This run uses the ASAP7 PDK with modified .lib files. The gates' delay, capacitance and power values were changed, so the results differ from those of the original ASAP7. The other PDK files (.lef, .gds, wire RC) are unchanged.

File: src/rtl/pe_ran_scheduler.sv
// pe_ran_scheduler: job sequencer for one PEran processing element.
// Streams parent words through the PE and writes results to child memory.
module pe_ran_scheduler #(
    parameter int ADDR_W = 10,
    parameter int CNT_W  = 11,
    parameter int PE_LAT = 1
) (
    input  logic              clk,
    input  logic              reset,
    input  logic              start,
    input  logic              abort,
    input  logic [ADDR_W-1:0] rd_base,
    input  logic [ADDR_W-1:0] wr_base,
    input  logic [CNT_W-1:0]  num_words,
    input  logic [159:0]      matrix_in,
    output logic              busy,
    output logic              done,
    output logic              rd_en,
    output logic [ADDR_W-1:0] rd_addr,
    input  logic [31:0]       rd_data,
    output logic [31:0]       pe_nucl,
    output logic [159:0]      pe_matrix,
    input  logic [31:0]       pe_result,
    output logic              wr_en,
    output logic [ADDR_W-1:0] wr_addr,
    output logic [31:0]       wr_data,
    input  logic              wr_ready
);

    localparam int WAIT_W = (PE_LAT < 2) ? 1 : $clog2(PE_LAT + 1);
    localparam logic [WAIT_W-1:0] LAT = WAIT_W'(PE_LAT);

    typedef enum logic [2:0] {
        IDLE,
        READ,
        CAPT,
        PEWAIT,
        WRITE,
        FIN
    } state_t;

    state_t             state;
    logic [CNT_W-1:0]   words_left;
    logic [WAIT_W-1:0]  wait_cnt;

    // Job FSM; every output is a register updated alongside the state.
    always_ff @(posedge clk or negedge reset) begin
        if (!reset) begin
            state      <= IDLE;
            busy       <= 1'b0;
            done       <= 1'b0;
            rd_en      <= 1'b0;
            rd_addr    <= '0;
            pe_nucl    <= '0;
            pe_matrix  <= '0;
            wr_en      <= 1'b0;
            wr_addr    <= '0;
            wr_data    <= '0;
            words_left <= '0;
            wait_cnt   <= '0;
        end else begin
            done <= 1'b0;
            if (abort) begin
                // Cancel drops any pending write and suppresses done.
                state <= IDLE;
                busy  <= 1'b0;
                rd_en <= 1'b0;
                wr_en <= 1'b0;
            end else begin
                unique case (state)
                    IDLE: begin
                        if (start) begin
                            rd_addr    <= rd_base;
                            wr_addr    <= wr_base;
                            words_left <= num_words;
                            pe_matrix  <= matrix_in;
                            busy       <= 1'b1;
                            if (num_words == '0) begin
                                state <= FIN;
                            end else begin
                                state <= READ;
                                rd_en <= 1'b1;
                            end
                        end
                    end
                    READ: begin
                        rd_en <= 1'b0;
                        state <= CAPT;
                    end
                    CAPT: begin
                        pe_nucl  <= rd_data;
                        wait_cnt <= LAT;
                        state    <= PEWAIT;
                    end
                    PEWAIT: begin
                        if (wait_cnt == WAIT_W'(1)) begin
                            wait_cnt <= '0;
                            wr_data  <= pe_result;
                            wr_en    <= 1'b1;
                            state    <= WRITE;
                        end else begin
                            wait_cnt <= wait_cnt - WAIT_W'(1);
                        end
                    end
                    WRITE: begin
                        if (wr_ready) begin
                            wr_en      <= 1'b0;
                            words_left <= words_left - CNT_W'(1);
                            rd_addr    <= rd_addr + ADDR_W'(1);
                            wr_addr    <= wr_addr + ADDR_W'(1);
                            if (words_left == CNT_W'(1)) begin
                                state <= FIN;
                            end else begin
                                state <= READ;
                                rd_en <= 1'b1;
                            end
                        end
                    end
                    FIN: begin
                        done  <= 1'b1;
                        busy  <= 1'b0;
                        state <= IDLE;
                    end
                    default: begin
                        state <= IDLE;
                        busy  <= 1'b0;
                        rd_en <= 1'b0;
                        wr_en <= 1'b0;
                    end
                endcase
            end
        end
    end

endmodule
File: config.mk
export PLATFORM = asap7
export DESIGN_NAME = pe_ran_scheduler
export DESIGN_NICKNAME = d
export VERILOG_FILES = /design/src/rtl/pe_ran_scheduler.sv
export SDC_FILE = /design/constraint.sdc
export NUM_CORES = 1
export LEC_CHECK = 0
export BUFFER_PORTS_ARGS = -buffer_cell BUFx4_ASAP7_75t_R
export CORE_MARGIN = 1.2
export CORE_UTILIZATION = 55
export CORNER = WC
export CTS_BUF_LIST = BUFx4_ASAP7_75t_R BUFx8_ASAP7_75t_R BUFx16f_ASAP7_75t_R
export DETAILED_ROUTE_END_ITERATION = 6
export PLACE_DENSITY_LB_ADDON = 0.25
export SLEW_MARGIN = 20
export SYNTH_ARGS = -nofsm -noshare
export SYNTH_HDL_FRONTEND = slang
export SYNTH_SLANG_ARGS = --single-unit
export WC_NLDM_LIB_FILES = /design/modified/asap7sc7p5t_AO_RVT_SS_nldm_211120.lib /design/modified/asap7sc7p5t_INVBUF_RVT_SS_nldm_220122.lib /design/modified/asap7sc7p5t_OA_RVT_SS_nldm_211120.lib /design/modified/asap7sc7p5t_SIMPLE_RVT_SS_nldm_211120.lib /design/modified/asap7sc7p5t_SEQ_RVT_SS_nldm_220123.lib
File: constraint.sdc
# times in ps, capacitances in fF
create_clock -name clk -period 1360 [get_ports clk]
set_input_delay 340 -clock clk [delete_from_list [all_inputs] [get_ports clk]]
set_output_delay 340 -clock clk [all_outputs]
set_load 0.5 [all_outputs]
File: asap7_excerpts/config.mk
# From asap7/config.mk (excerpt)
# The design's config.mk overrides what is set with ?=.
export DONT_USE_CELLS          = *x1p*_ASAP7* *xp*_ASAP7*
export DONT_USE_CELLS          += SDF* ICG*
export IO_PLACER_H             ?= M4
export IO_PLACER_V             ?= M5
export MIN_ROUTING_LAYER       ?= M2
export MIN_CLK_ROUTING_LAYER   ?= M4
export MAX_ROUTING_LAYER       ?= M7
File: asap7_excerpts/tech.lef
# From asap7/lef/asap7_tech_1x_201209.lef (excerpt)
LAYER M2
  TYPE ROUTING ;
  DIRECTION HORIZONTAL ;
  WIDTH 0.018 ;
  PITCH 0.045 0.036 ;
END M2
LAYER M3
  TYPE ROUTING ;
  DIRECTION VERTICAL ;
  PITCH 0.036 ;
  WIDTH 0.018 ;
END M3
LAYER M4
  TYPE ROUTING ;
  DIRECTION HORIZONTAL ;
  PITCH 0.048 ;
  WIDTH 0.024 ;
END M4
LAYER M5
  TYPE ROUTING ;
  DIRECTION VERTICAL ;
  PITCH 0.048 ;
  WIDTH 0.024 ;
END M5
LAYER M6
  TYPE ROUTING ;
  DIRECTION HORIZONTAL ;
  PITCH 0.064 ;
  WIDTH 0.032 ;
END M6
LAYER M7
  TYPE ROUTING ;
  DIRECTION VERTICAL ;
  PITCH 0.064 ;
  WIDTH 0.032 ;
  TYPE ROUTING ;
  DIRECTION VERTICAL ;
END M7
# From asap7/lef/asap7sc7p5t_28_R_1x_220121a.lef (excerpt)
SITE asap7sc7p5t
  CLASS CORE ;
  SIZE 0.054 BY 0.270 ;
END asap7sc7p5t
File: asap7_excerpts/setRC.tcl
# From asap7/setRC.tcl (excerpt)
# kohm/um and fF/um, for estimates until the routed wires are extracted.
set_layer_rc -layer M2 -resistance 4.62311E-02 -capacitance 1.84542E-01
set_layer_rc -layer M3 -resistance 3.63251E-02 -capacitance 1.53955E-01
set_layer_rc -layer M4 -resistance 2.03083E-02 -capacitance 1.89434E-01
set_layer_rc -layer M5 -resistance 1.93005E-02 -capacitance 1.71593E-01
set_layer_rc -layer M6 -resistance 1.18619E-02 -capacitance 1.76146E-01
set_layer_rc -layer M7 -resistance 1.25311E-02 -capacitance 1.47030E-01
set_wire_rc -signal -resistance 3.23151E-02 -capacitance 1.73323E-01
set_wire_rc -clock -resistance 5.13971E-02 -capacitance 1.44549E-01
File: asap7_excerpts/modified/cells.lib
/* modified .lib: these are not the original PDK's values */
/* Excerpt of the modified library that the flow read. Cells: for some kinds of gate, the type with
   the most instances after synthesis (run 1). It also covers part of the worst setup path after
   layout (run 1). Some of that path's arcs have their delay table, with only the index points near
   the path's slews and loads. Further tables are examples, with their first few index points only.
   Units and nominal conditions, the same in each file, are given once. Other cells, attributes and
   tables are omitted. */
/* /design/modified/asap7sc7p5t_AO_RVT_SS_nldm_211120.lib (modified) */
library (asap7sc7p5t_AO_RVT_SS_nldm_211120) {
  delay_model : table_lookup;
  capacitive_load_unit (1,ff);
  leakage_power_unit : "1pW";
  time_unit : "1ps";
  voltage_unit : "1V";
  nom_voltage : 0.63;
  lu_table_template (delay_template_7x7_x1) {
    variable_1 : input_net_transition;
    variable_2 : total_output_net_capacitance;
  }
  power_lut_template (power_template_7x7_x1) {
    variable_1 : input_transition_time;
    variable_2 : total_output_net_capacitance;
  }
  cell (AO21x1_ASAP7_75t_R) {
    area : 0.08748;
    leakage_power () {
      value : 1946.6;
    }
    pin (Y) {
      direction : output;
      function : "(A1 * A2) + (B)";
      timing () {
        related_pin : "A2";
        timing_sense : positive_unate;
        timing_type : combinational;
        cell_rise (delay_template_7x7_x1) {
          index_1 ("160, 320");
          index_2 ("0.72, 1.44");
          values ( \
            "89.8161, 99.1511", \
            "114.225, 124.499" \
          );
        }
      }
      internal_power () {
        related_pin : "B";
        when : "(!A1 * !A2)";
        rise_power (power_template_7x7_x1) {
          index_1 ("5, 10");
          index_2 ("0.72, 1.44");
          values ( \
            "0.0842187, 0.0869815", \
            "0.0817792, 0.0846489" \
          );
        }
      }
    }
    pin (A1) {
      direction : input;
      capacitance : 0.668858;
    }
    pin (A2) {
      direction : input;
      capacitance : 0.686728;
    }
    pin (B) {
      direction : input;
      capacitance : 0.687883;
    }
  }
}
/* /design/modified/asap7sc7p5t_INVBUF_RVT_SS_nldm_220122.lib (modified) */
library (asap7sc7p5t_INVBUF_RVT_SS_nldm_211120) {
  lu_table_template (delay_template_7x7_x1) {
    variable_1 : input_net_transition;
    variable_2 : total_output_net_capacitance;
  }
  cell (BUFx2_ASAP7_75t_R) {
    area : 0.0729;
    pin (Y) {
      direction : output;
      function : "A";
      timing () {
        related_pin : "A";
        timing_sense : positive_unate;
        timing_type : combinational;
        cell_rise (delay_template_7x7_x1) {
          index_1 ("40, 80");
          index_2 ("5.76, 11.52, 23.04");
          values ( \
            "58.3921, 79.4171, 121.239", \
            "70.2202, 91.3935, 133.078" \
          );
        }
      }
    }
    pin (A) {
      direction : input;
      capacitance : 0.52676;
    }
  }
  cell (BUFx3_ASAP7_75t_R) {
    area : 0.08748;
    leakage_power () {
      value : 3422.91;
    }
    pin (Y) {
      direction : output;
      function : "A";
    }
    pin (A) {
      direction : input;
      capacitance : 0.611215;
    }
  }
  cell (INVx1_ASAP7_75t_R) {
    area : 0.04374;
    leakage_power () {
      value : 1683.04;
    }
    pin (Y) {
      direction : output;
      function : "!A";
      timing () {
        related_pin : "A";
        timing_sense : negative_unate;
        timing_type : combinational;
        cell_fall (delay_template_7x7_x1) {
          index_1 ("80, 160");
          index_2 ("2.88, 5.76, 11.52, 23.04");
          values ( \
            "57.6764, 80.3606, 117.06, 188.974", \
            "78.721, 110.921, 156.931, 230.632" \
          );
        }
      }
    }
    pin (A) {
      direction : input;
      capacitance : 0.700307;
    }
  }
}
/* /design/modified/asap7sc7p5t_OA_RVT_SS_nldm_211120.lib (modified) */
library (asap7sc7p5t_OA_RVT_SS_nldm_211120) {
  lu_table_template (delay_template_7x7_x1) {
    variable_1 : input_net_transition;
    variable_2 : total_output_net_capacitance;
  }
  cell (OA21x2_ASAP7_75t_R) {
    area : 0.10206;
    leakage_power () {
      value : 2969.86;
    }
    pin (Y) {
      direction : output;
      function : "(A1 * B) + (A2 * B)";
      timing () {
        related_pin : "A1";
        timing_sense : positive_unate;
        timing_type : combinational;
        cell_rise (delay_template_7x7_x1) {
          index_1 ("5, 10");
          index_2 ("1.44, 2.88, 5.76");
          values ( \
            "40.7664, 48.5993, 62.2709", \
            "42.8333, 50.6771, 64.3531" \
          );
        }
      }
    }
    pin (A1) {
      direction : input;
      capacitance : 0.554045;
    }
    pin (A2) {
      direction : input;
      capacitance : 0.586358;
    }
    pin (B) {
      direction : input;
      capacitance : 0.574137;
    }
  }
}
/* /design/modified/asap7sc7p5t_SIMPLE_RVT_SS_nldm_211120.lib (modified) */
library (asap7sc7p5t_SIMPLE_RVT_SS_nldm_211120) {
  lu_table_template (delay_template_7x7_x1) {
    variable_1 : input_net_transition;
    variable_2 : total_output_net_capacitance;
  }
  power_lut_template (power_template_7x7_x1) {
    variable_1 : input_transition_time;
    variable_2 : total_output_net_capacitance;
  }
  cell (AND2x2_ASAP7_75t_R) {
    area : 0.08748;
    leakage_power () {
      value : 3207.01;
    }
    pin (Y) {
      direction : output;
      function : "(A * B)";
    }
    pin (A) {
      direction : input;
      capacitance : 0.429596;
    }
    pin (B) {
      direction : input;
      capacitance : 0.470772;
    }
  }
  cell (AND3x2_ASAP7_75t_R) {
    area : 0.10206;
    pin (Y) {
      direction : output;
      function : "(A * B * C)";
      timing () {
        related_pin : "C";
        timing_sense : positive_unate;
        timing_type : combinational;
        cell_rise (delay_template_7x7_x1) {
          index_1 ("80, 160, 320");
          index_2 ("5.76, 11.52");
          values ( \
            "132.093, 167.608", \
            "152.115, 188.141", \
            "182.493, 219.287" \
          );
        }
      }
    }
    pin (A) {
      direction : input;
      capacitance : 0.526145;
    }
    pin (B) {
      direction : input;
      capacitance : 0.489103;
    }
    pin (C) {
      direction : input;
      capacitance : 0.520533;
    }
  }
  cell (NAND2x1_ASAP7_75t_R) {
    area : 0.08748;
    leakage_power () {
      value : 2213.18;
    }
    pin (Y) {
      direction : output;
      function : "(!A) + (!B)";
    }
    pin (A) {
      direction : input;
      capacitance : 0.91565;
    }
    pin (B) {
      direction : input;
      capacitance : 0.9152;
    }
  }
  cell (NAND2x2_ASAP7_75t_R) {
    area : 0.1458;
    pin (Y) {
      direction : output;
      function : "(!A) + (!B)";
      timing () {
        related_pin : "A";
        timing_sense : negative_unate;
        timing_type : combinational;
        cell_rise (delay_template_7x7_x1) {
          index_1 ("80, 160, 320");
          index_2 ("11.52, 23.04");
          values ( \
            "113.982, 170.171", \
            "155.172, 216.107", \
            "212.052, 295.582" \
          );
        }
      }
    }
    pin (A) {
      direction : input;
      capacitance : 1.77331;
    }
    pin (B) {
      direction : input;
      capacitance : 1.89184;
    }
  }
  cell (NOR2x1_ASAP7_75t_R) {
    area : 0.08748;
    leakage_power () {
      value : 2448.08;
    }
    pin (Y) {
      direction : output;
      function : "(!A * !B)";
      timing () {
        related_pin : "A";
        timing_sense : negative_unate;
        timing_type : combinational;
        cell_rise (delay_template_7x7_x1) {
          index_1 ("5, 10");
          index_2 ("0.72, 1.44");
          values ( \
            "16.7336, 22.3138", \
            "18.6922, 24.3137" \
          );
        }
      }
      internal_power () {
        related_pin : "B";
        rise_power (power_template_7x7_x1) {
          index_1 ("5, 10");
          index_2 ("0.72, 1.44");
          values ( \
            "0.1719, 0.174402", \
            "0.167292, 0.170292" \
          );
        }
      }
    }
    pin (A) {
      direction : input;
      capacitance : 1.13765;
    }
    pin (B) {
      direction : input;
      capacitance : 1.15634;
    }
  }
  cell (OR3x1_ASAP7_75t_R) {
    area : 0.08748;
    leakage_power () {
      value : 2776.02;
    }
    pin (Y) {
      direction : output;
      function : "(A) + (B) + (C)";
      timing () {
        related_pin : "A";
        timing_sense : positive_unate;
        timing_type : combinational;
        cell_rise (delay_template_7x7_x1) {
          index_1 ("5, 10");
          index_2 ("0.72, 1.44, 2.88");
          values ( \
            "24.641, 30.8835, 42.8453", \
            "26.8749, 33.148, 45.1662" \
          );
        }
      }
    }
    pin (A) {
      direction : input;
      capacitance : 0.604097;
    }
    pin (B) {
      direction : input;
      capacitance : 0.561993;
    }
    pin (C) {
      direction : input;
      capacitance : 0.562566;
    }
  }
  cell (TIEHIx1_ASAP7_75t_R) {
    area : 0.04374;
    leakage_power () {
      value : 1.38808;
    }
    pin (H) {
      direction : output;
      function : "1";
    }
  }
}
/* /design/modified/asap7sc7p5t_SEQ_RVT_SS_nldm_220123.lib (modified) */
library (asap7sc7p5t_SEQ_RVT_SS_nldm_220123) {
  lu_table_template (delay_template_7x7) {
    variable_1 : input_net_transition;
    variable_2 : total_output_net_capacitance;
  }
  power_lut_template (passive_power_template_7x1) {
    variable_1 : input_transition_time;
  }
  cell (DFFASRHQNx1_ASAP7_75t_R) {
    area : 0.37908;
    leakage_power () {
      value : 5686.23;
    }
    pin (QN) {
      direction : output;
      function : "IQN";
      timing () {
        related_pin : "CLK";
        timing_sense : non_unate;
        timing_type : rising_edge;
        cell_rise (delay_template_7x7) {
          index_1 ("10, 20, 40");
          index_2 ("0.72, 1.44, 2.88");
          values ( \
            "143.691, 158.841, 183.912", \
            "150.607, 165.772, 190.845", \
            "163.52, 178.647, 203.715" \
          );
        }
      }
    }
    pin (CLK) {
      direction : input;
      capacitance : 0.364545;
      internal_power () {
        when : "(!D * !RESETN * !SETN * !QN)";
        rise_power (passive_power_template_7x1) {
          index_1 ("5, 10, 20");
          values ( \
            "0.161324, 0.160129, 0.158237" \
          );
        }
      }
    }
    pin (D) {
      direction : input;
      capacitance : 0.443361;
    }
    pin (RESETN) {
      direction : input;
      capacitance : 0.591381;
    }
    pin (SETN) {
      direction : input;
      capacitance : 0.862184;
    }
    ff (IQN,IQNN) {
      clear : "!SETN";
      clocked_on : "CLK";
      next_state : "!D";
      preset : "!RESETN";
    }
  }
}
Results with the modified .lib:
Cells and area after synthesis (run 1), for the excerpt's cell types

Instances and area:

| cell             | number | area of all instances (sq um) |
|---|---|---|
| DFFASRHQNx1      | 263    | 99.698 |
| INVx1            | 260    | 11.372 |
| AO21x1           | 224    | 19.596 |
| NOR2x1           | 204    | 17.846 |
| OA21x2           | 59     | 6.022 |
| NAND2x1          | 40     | 3.499 |
| BUFx3            | 23     | 2.012 |
| BUFx2            | 21     | 1.531 |
| AND2x2           | 12     | 1.050 |
| OR3x1            | 12     | 1.050 |
| NAND2x2          | 2      | 0.292 |
| TIEHIx1          | 1      | 0.044 |
| other types (17) | 117    | 16.300 |
| all cells        | 1238   | 180.311 |

Cell delays on the worst setup path of the routed design (run 1)

Extracted parasitics: loads include the wires, and delays are computed at the effective capacitance, not at the whole load.

Path type: register to register
Clock arrival at the launching flip-flop: 171.6 ps

Arcs:

| cell        | arc       | edge in and out | input wire delay (ps) | input transition (ps) | load (fF) | arc delay (ps) |
|---|---|---|---|---|---|---|
| DFFASRHQNx1 | CLK -> QN | rise -> rise    | 0.0                   | 26.4                  | 0.63      | 152.8 |
| BUFx2       | A -> Y    | rise -> rise    | 0.0                   | 51.7                  | 9.88      | 76.4 |
| INVx1       | A -> Y    | rise -> fall    | 1.2                   | 89.3                  | 10.85     | 116.5 |
| NAND2x2     | A -> Y    | fall -> rise    | 1.4                   | 165.1                 | 16.32     | 180.9 |
| AND3x2      | C -> Y    | rise -> rise    | 2.4                   | 239.0                 | 8.17      | 181.5 |
| BUFx5       | A -> Y    | rise -> rise    | 1.3                   | 135.4                 | 60.97     | 143.6 |
| AO21x1      | A2 -> Y   | rise -> rise    | 38.6                  | 255.6                 | 0.59      | 102.6 |

Data arrival time: 1170.8 ps
Data required time: 1466.5 ps
Setup slack: 295.6 ps

Results with the modified .lib:
==> results of run 1 <==
## worst max-delay path: stages (launching register included)
cell and delay (ps):
DFFASRHQNx1 153, BUFx2 76, INVx1 117, NAND2x2 181, AND3x2 182, BUFx5 144, AO21x1 103
## power by group
part | switching, uW | internal (uW) | total [uW]
sequential | 78.9 | 232 | 312
combinational | 164 | 240 | 407
clock | 58.4 | 61.5 | 120
total | 301 | 534 | 839
## cells in the mapped netlist
cell type    instances
AO22x1               4
DFFASRHQNx1        263
OR4x1                8
AOI21x1             12
AO21x1             224
BUFx6f               3
AOI22x1              7
BUFx2               21
OAI21x1              6
NOR2x1             204
TIEHIx1              1
BUFx3               23
AND4x1               3
BUFx12f             17
OR2x2                4
OAI22x1             12
AND3x1              12
AO32x1              16
BUFx4f               5
NAND2x1             40
OR3x1               12
NAND2x2              2
OA21x2              59
OA211x2              3
AND2x2              12
NOR3x1               1
AND2x4               2
INVx1              260
AND5x1               2
## metrics by stage
| stage | util [%] | std cells | hold WS, ps | setup WS, ps |
|---|---|---|---|---|
| global route | 77.32 | 2147 | 133.9 | 251.7 |
| CTS | 76.89 | 2141 | 146.0 | 261.2 |
| floorplan | - | 1500 | 156.4 | 490.8 |
| global placement | 74.72 | 2086 | 163.4 | 284.1 |
| detailed placement | 74.72 | 2086 | 163.0 | 264.7 |
| finish | 77.32 | 2147 | 130.7 | 295.6 |
## final cells by class
class,count,area (um2),share of cell area (%)
inverter,260,11.37,4.576
multi-input combinational,645,60.19,24.22
timing repair buffer,529,54.92,22.10
tie,263,11.50,4.629
tap,132,3.849,1.549
sequential,263,99.70,40.12
clock inverter,18,0.9331,0.3755
clock buffer,37,6.036,2.429
## layer usage
metal  vias to the layer above  routed length (um)
M3                        1180                1978
M2                        7123                1301
M6                           0                   0
M1                        5104                   -
M5                           2                 499
M4                         350                 908
M7                           -                   0
## path summary, 6_finish.rpt
kind	start	end	slack (ps)	cells past startpoint
setup reg to reg	state[2]	pe_matrix[143]	296	6
max in group asynchronous	reset	pe_matrix[78]	892	4
setup / recovery	state[2]	pe_matrix[143]	296	6
hold reg to reg	words_left[2]	words_left[2]	165	1
min in group clk	words_left[2]	words_left[2]	165	1
hold / removal	reset	pe_matrix[68]	131	1
## cells in the final DEF (no fill, tap or decap), types with 2 or more instances in the layout
cell type / instances
BUFx5: 6
BUFx8: 28
OR2x2: 4
AO32x1: 16
OAI22x1: 12
AND2x2: 12
NAND2x2: 2
NOR2x1: 204
AND4x1: 3
BUFx10: 3
OR3x1: 12
AND2x4: 2
DFFASRHQNx1: 263
INVx1: 269
OR4x1: 8
OA21x2: 59
AOI22x1: 7
INVx2: 8
BUFx4: 514
OAI21x1: 6
AND5x1: 2
AND3x1: 11
BUFx16f: 4
AO21x1: 224
OA211x2: 3
NAND2x1: 40
AOI21x1: 12
BUFx2: 9
AO22x1: 4
TIEHIx1: 263
## logic make-up (layout without fill, tap and decap cells)
| kind of cell | Yosys count | count (layout) | share of synthesized area [%] |
|---|---|---|---|
| buf+inv | 329 | 844 | 11.31 |
| compound gates | 343 | 343 | 18.43 |
| simple gates | 302 | 302 | 14.94 |
| flops | 263 | 263 | 55.29 |
| other cells | 1 | 263 | 0.02426 |
## sequential cells by signal, summed over array words and instances, names as in the netlist
| signal | cells |
|---|---|
| state | 3 |
| pe_nucl | 32 |
| words_left | 11 |
| rd_en | 1 |
| done | 1 |
| wr_en | 1 |
| rd_addr | 10 |
| wait_cnt | 1 |
| busy | 1 |
| wr_data | 32 |
| wr_addr | 10 |
| pe_matrix | 160 |
==> qor.csv, run 1 <==
metric,value,unit
clk slew on worst S/H paths,27,ps
Setup TNS,0,ps
Die ar.,420.5,um2
Initial Utilization,56.10,%
ranking of synthesized cells by area,"DFFASRHQNx1 (55%), AO21x1 (11%), NOR2x1 (9.9%)",
global-route M2 utilization,26.60,%
CTS H-tree depth,1,
ant diodes,0,
Worst Skew,12.32,ps
top cell type's share of synthesized area,55.29,%
cell taking the most area after synthesis,DFFASRHQNx1,
fmax,0.9395,GHz
register area share after synthesis,55.29,%
M4 GRT Util,8.023,%
"Avg Cell Area, Syn",0.1456,um2
crit path kind,reg -> reg,
die height,20.51,um
Final setup viols,0,
"Slew Viols, Final",0,
final hold violations,0,
Syn Inst Count,1238,
I/O Pins,508,
Row Count,66,
M3 GRT Util,23.27,%
CTS Buf Count,30,
Routed WL per cell,2.184,um
global-route wire length before repair,6.942,mm
TritonCTS clock tree,done,
crit end category,register,
CORE AREA,321.4,um2
cts hold-fix bufs,0,
Hold Crit Class,in -> async,
"Cell Area, Placed",240.2,um2
"Setup Fix Bufs, Post-CTS",0,
fin area,248.5,um2
Initial DRC Count,414,
clk root buf,BUFx4,
Overall Power,838.8,uW
Final HPWL DP,3.675,mm
RSZ-0062 raised after global routing,no,
Antenna Nets Post-Route,0,
crit path time final,1064,ps
P per Cell Area,3375,mW/mm2
Slew HR,14.23,%
Area Overhead vs Synth,37.82,%
Least-Margin Pin Slew,274.5,ps
GPL Wtd Cong,0.6168,
CP max FO,58,
Residual DRC,0,
CTS sink cnt,263,
worst skew pair latency,172,ps
Post-Synthesis Cell Area,180.3,um2
layout net count,2252,
I/O Buffers,507,
maximum root-to-sink buffer count,3,
Worst Setup Start Kind,register,
warning count from the yosys run,1,
ratio of cells with drive above 1 in the final layout,32.66,%
DRT Pass-1 Iters,3,
Resize count post-CTS,0,
fillers,1563,
grt ovf,0,
Tcrit/Tclk final,78.26,%
Die X-Extent,20.51,um
vias per inst,6.408,
Leak,3.458,uW
vias,13760,
WP data arrival,1171,ps
routed wire length,4.688,mm
Seq cells post-synth,263,
GRT Overall Usage,13.00,%
GR peak layer,M2,
Worst Path Required,1466,ps
vias in the first global route,12810,
Max Cap Violations,0,
pin count of the biggest net entering global routing,124,
run status,completed,
maximum VDD drop,937.6,uV
Synth cell types,29,
(Power assumes the default switching activity.)
==> inputs of run 2 (changes only) <==
Settings changed: CORE_UTILIZATION 55 to 47.
Clock period 1360 ps to 937 ps, I/O delays scaled along.
Results with the modified .lib:
==> qor.csv, run 2 (synthesized netlist as in run 1, its figures left out) <==
metric,value,unit,change
clk root buf,BUFx4,,
maximum VDD drop,1725,uV,+84%
GPL Wtd Cong,0.5875,,-4.8%
vias per inst,6.396,,-0.20%
Max Cap Violations,0,,unchanged
die height,21.99,um,+7.2%
Die X-Extent,21.99,um,+7.2%
RSZ-0062 raised after global routing,no,,
vias,13850,,+0.64%
ant diodes,0,,unchanged
Least-Margin Pin Slew,247.9,ps,-26.54 ps
Worst Setup Start Kind,register,,
maximum root-to-sink buffer count,3,,unchanged
Biggest register,pe_matrix,,
CORE AREA,373.7,um2,+16%
I/O Buffers,507,,unchanged
worst skew pair latency,175,ps,+3 ps
"Cell Area, Placed",241.6,um2,+0.59%
"Slew Viols, Final",0,,unchanged
Antenna Nets Post-Route,0,,unchanged
fmax,1.206,GHz,+28%
routed wire length,4.780,mm,+2.0%
"commonest cells after routing, fill and taps aside","BUFx4 (513), INVx1 (270), DFFASRHQNx1 (263), TIEHIx1 (263), AO21x1 (224)",,
crit end category,register,,
run status,completed,,
crit path kind,reg -> reg,,
Die ar.,483.4,um2,+15%
final hold violations,0,,unchanged
CTS sink cnt,263,,unchanged
DRT Pass-1 Iters,4,,+1
Area Overhead vs Synth,38.40,%,
Slew HR,22.53,%,+8.3 points
grt ovf,0,,unchanged
Setup TNS,0,ps,unchanged
Worst Skew,13.87,ps,+1.549 ps
Resize count post-CTS,0,,unchanged
Residual DRC,0,,unchanged
WP data arrival,933,ps,-238 ps
crit path time final,829.4,ps,-235.0 ps
global-route wire length before repair,7.115,mm,+2.5%
clk slew on worst S/H paths,29,ps,+2 ps
Row Count,71,,+7.6%
pin count of the biggest net entering global routing,126,,+1.6%
Hold Crit Class,in -> async,,
Routed WL per cell,2.208,um,+1.1%
Final HPWL DP,3.720,mm,+1.2%
Largest regs,"pe_matrix: 160 flops, pe_nucl: 32 flops, wr_data: 32 flops",,
Worst Path Required,1041,ps,-426 ps
Tcrit/Tclk final,88.52,%,+10 points
Initial DRC Count,376,,-9.2%
Leak,3.472,uW,+0.42%
placed cells,2105,,+0.91%
"most common cell after layout, fill and taps aside",BUFx4,,
CTS Buf Count,30,,unchanged
fin area,249.6,um2,+0.42%
Final setup viols,0,,unchanged
P per Cell Area,4846,mW/mm2,+44%
Min Hold Slack,46.49,ps,-84.23 ps
I/O Pins,508,,unchanged
layout net count,2259,,+0.31%
TritonCTS clock tree,done,,
post-route insts no fill,2165,,+0.84%
vias in the first global route,12760,,-0.44%
ratio of cells with drive above 1 in the final layout,32.87,%,+0.22 points
Initial Utilization,48.25,%,-7.9 points
CP max FO,16,,-72%
fillers,1924,,+23%
GRT Overall Usage,11.48,%,-1.5 points
max reg flops,160,,unchanged
Overall Power,1209,uW,+44%
CTS H-tree depth,1,,unchanged
-- run 2: timing repair --
action,CTS,global route
setup buffers,0,0
hold buffers,0,1
hold endpoints to repair,0,2
-- run 2: final cells by class --
cell class	count	area, um2	share of cell area, %
clock inverters	21	1.094	0.4382
tie cells	263	11.50	4.610
repair buffers	536	55.94	22.42
clock buffers	35	5.613	2.249
flip-flops and latches	263	99.70	39.95
multi-input cells	645	60.19	24.12
well taps	142	4.141	1.659
inverters	260	11.37	4.557
-- run 2: worst max-delay path, cell delays in order, from the launching register on --
cell and delay (ps):
DFFASRHQNx1 200, INVx1 53, BUFx2 87, AND2x2 121
BUFx2 108, NAND2x1 53, OA211x2 95, OAI22x1 31
-- run 2: final timing paths --
kind                          startpoint              to  slack (ps)  cells after the start
max in group asynchronous          reset  pe_matrix[128]         528                      6
min in group clk           pe_result[29]     wr_data[29]         100                      2
setup / recovery                state[2]      rd_addr[8]         108                      7
setup reg to reg                state[2]      rd_addr[8]         108                      7
hold / removal                     reset   pe_matrix[69]          46                      2
hold reg to reg            words_left[9]   words_left[9]         169                      1
-- run 2: per-stage QoR --
| step | util [%] | worst slack, ps |
|---|---|---|
| final | 66.78 | 107.6 |
| after global routing | 66.78 | 86.45 |
| after CTS | 66.44 | 126.1 |
| after detailed placement | 64.64 | 64.66 |
| after global placement | 64.64 | 74.53 |
| after floorplan | - | 173.6 |
-- run 2: where the power goes --
part           switching (uW)  total (uW)  leakage, uW  internal, uW
clock                    85.2         169        0.154          83.5
combinational             236         588         2.42           349
sequential                115         453        0.894           337
-- run 2: routing by layer --
| metal | global-route usage, % | routed length (um) | vias to the layer above | part of all wire, % |
|---|---|---|---|---|
| M1 | - | - | 5119 | - |
| M2 | 25.30 | 1541 | 7202 | 32 |
| M3 | 19.50 | 1958 | 1180 | 41 |
| M4 | 6.031 | 773 | 346 | 16 |
| M5 | 6.926 | 506 | 0 | 11 |
| M6 | 0 | 0 | 0 | 0 |
| M7 | 0 | 0 | - | 0 |
==> inputs of run 3 (changes only) <==
Settings changed: CORE_UTILIZATION 47 to 52.
Clock period 937 ps to 810 ps, I/O delays scaled along.
Results with the modified .lib:
==> qor.csv, run 3 (synthesized netlist as in run 1, its figures left out) <==
metric,value,unit,change
run status,completed,,
cell internal pwr,896.5,uW,+16%
ratio of cells with drive above 1 in the final layout,33.23,%,+0.36 points
pin count of the biggest net entering global routing,120,,-4.8%
Die X-Extent,21.02,um,-4.4%
Setup TNS,0,ps,unchanged
Initial Utilization,52.87,%,+4.6 points
die height,21.02,um,-4.4%
maximum VDD drop,1480,uV,-14%
Leak,3.521,uW,+1.4%
Worst Path Required,913,ps,-128 ps
Initial DRC Count,438,,+16%
final hold violations,0,,unchanged
I/O Pins,508,,unchanged
worst skew pair latency,171,ps,-4 ps
crit path kind,reg -> reg,,
crit path time final,798.2,ps,-31.22 ps
Least-Margin Pin Slew,251.7,ps,+3.811 ps
vias in the first global route,12860,,+0.80%
WL M4,855,um,+11%
Register Area,99.70,um2,unchanged
CORE AREA,341.1,um2,-8.7%
I/O Buffers,507,,unchanged
Slew HR,21.33,%,-1.2 points
global-route wire length before repair,7.014,mm,-1.4%
"most common cell after layout, fill and taps aside",BUFx4,,
P_sw,505.8,uW,+16%
Min Hold Slack,37.61,ps,-8.884 ps
Final HPWL DP,3.720,mm,about the same
Switching Share,35.98,%,-0.091 points
"Cell Area, Placed",243.6,um2,+0.82%
fin area,250.1,um2,+0.20%
grt ovf,0,,unchanged
area taken by multi-input logic gates,60.19,um2,unchanged
Biggest register,pe_matrix,,
Row Count,68,,-4.2%
GPL Wtd Cong,0.5868,,-0.12%
RSZ-0062 raised after global routing,no,,
Routed WL per cell,2.192,um,-0.73%
worst-path cell chain,AND2x4 > AND2x4 > AND3x2 > BUFx24 > AO21x1,,
placed cells,2113,,+0.38%
routed wire length,4.743,mm,-0.77%
post-route insts no fill,2164,,-0.046%
fmax,1.253,GHz,+3.9%
crit end category,register,,
TritonCTS clock tree,done,,
Worst Skew,11.72,ps,-2.150 ps
fillers,1706,,-11%
clk root buf,BUFx4,,
Die ar.,441.9,um2,-8.6%
ant diodes,0,,unchanged
maximum root-to-sink buffer count,3,,unchanged
Residual DRC,0,,unchanged
Reg power frac,37.2,%,-0.2 points
"commonest cells after routing, fill and taps aside","BUFx4 (519), INVx1 (266), DFFASRHQNx1 (263), TIEHIx1 (263), AO21x1 (224)",,
fin util,73.32,%,+6.5 points
DRT Pass-1 Iters,4,,unchanged
Final setup viols,0,,unchanged
cell mode on critical path,AND2x4,,
WP data arrival,901,ps,-32 ps
"Slew Viols, Final",0,,unchanged
Max Cap Violations,0,,unchanged
Antenna Nets Post-Route,0,,unchanged
Area Overhead vs Synth,38.68,%,
Worst Setup Start Kind,register,,
M2 Wirelength,1.398,mm,-9.3%
CTS sink cnt,263,,unchanged
Clk pwr share,13.6,%,-0.4 points
layout net count,2269,,+0.44%
max reg flops,160,,unchanged
CTS H-tree depth,1,,unchanged
Logic pwr share,49.2,%,+0.6 points
Hold Crit Class,in -> async,,
Worst Path Buf+Inv,1,,-2
family with the most delay on the worst path,simple AND/OR/NAND/NOR gates,,
Largest regs,"pe_matrix: 160 flops, pe_nucl: 32 flops, wr_data: 32 flops",,
CP max FO,93,,+77
vias,13940,,+0.69%
CP max stage delay,176,ps,-25 ps
clk slew on worst S/H paths,29,ps,about the same
CTS Buf Count,29,,-3.3%
slowest CP cell,DFFASRHQNx1,,
WL M3,2.046,mm,+4.5%
P per Cell Area,5622,mW/mm2,+16%
Tcrit/Tclk final,98.54,%,+10 points
GRT Overall Usage,12.45,%,+0.97 points
vias per inst,6.443,,+0.73%
## run 3: cell types whose count changed in the layout (fill, tap and decap cells not counted), sizes merged
cell	change
BUF	+15
INV	-10
## run 3: what timing repair did
action | in CTS | in global routing
hold buffers | 0 | 1
setup buffers | 0 | 0
endpoints found under the setup margin | 0 | 0
endpoints found under the hold margin | 0 | 8
resized for setup | 0 | 0
## run 3: metrics by stage
stage / setup slack, ps / total power, uW
floorplan: 76.99 / 910.2
global placement: 48.86 / 1201
detailed placement: 40.54 / 1214
CTS: 29.23 / 1408
global route: 3.009 / 1462
finish: 11.83 / 1406
## run 3: final cells by class
type                       count  area share (%)
sequential                   263           39.87
multi-input combinational    645           24.07
timing repair buffer         547           22.76
tie                          263           4.600
inverter                     260           4.548
clock buffer                  39           2.350
tap                          136           1.586
clock inverter                11          0.2216
## run 3: worst paths after layout
| check | slack, ps | start | end | cells past startpoint |
|---|---|---|---|---|
| max | 12 | state[1] | pe_matrix[50] | 5 |
| min | 38 | reset | pe_matrix[67] | 2 |
| max reg2reg | 12 | state[1] | pe_matrix[50] | 5 |
| min reg2reg | 166 | words_left[2] | words_left[2] | 1 |
| max in group asynchronous | 511 | reset | pe_matrix[77] | 3 |
| min in group clk | 69 | pe_result[13] | wr_data[13] | 2 |
## run 3: power by group through the flow
| stage | clock network [uW] | logic, uW | registers (uW) |
|---|---|---|---|
| floorplan | 0 | 401 | 509 |
| global placement | 0 | 679 | 522 |
| detailed placement | 0 | 690 | 524 |
| CTS | 193 | 694 | 521 |
| global route | 203 | 728 | 531 |
| finish | 192 | 692 | 523 |
## run 3: per-layer routing
| metal | up-vias | GRT usage [%] | share of wire, % |
|---|---|---|---|
| M7 | - | 0 | 0 |
| M6 | 0 | 0 | 0 |
| M5 | 2 | 6.221 | 9.3 |
| M4 | 334 | 7.219 | 18 |
| M3 | 1243 | 23.04 | 43 |
| M2 | 7229 | 25.63 | 29 |
| M1 | 5134 | - | - |
## run 3: worst reg2reg max path, stage by stage, from the launching register on
cell,delay [ps]
DFFASRHQNx1,176
AND2x4,109
AND2x4,94
AND3x2,115
BUFx24,73
AO21x1,165
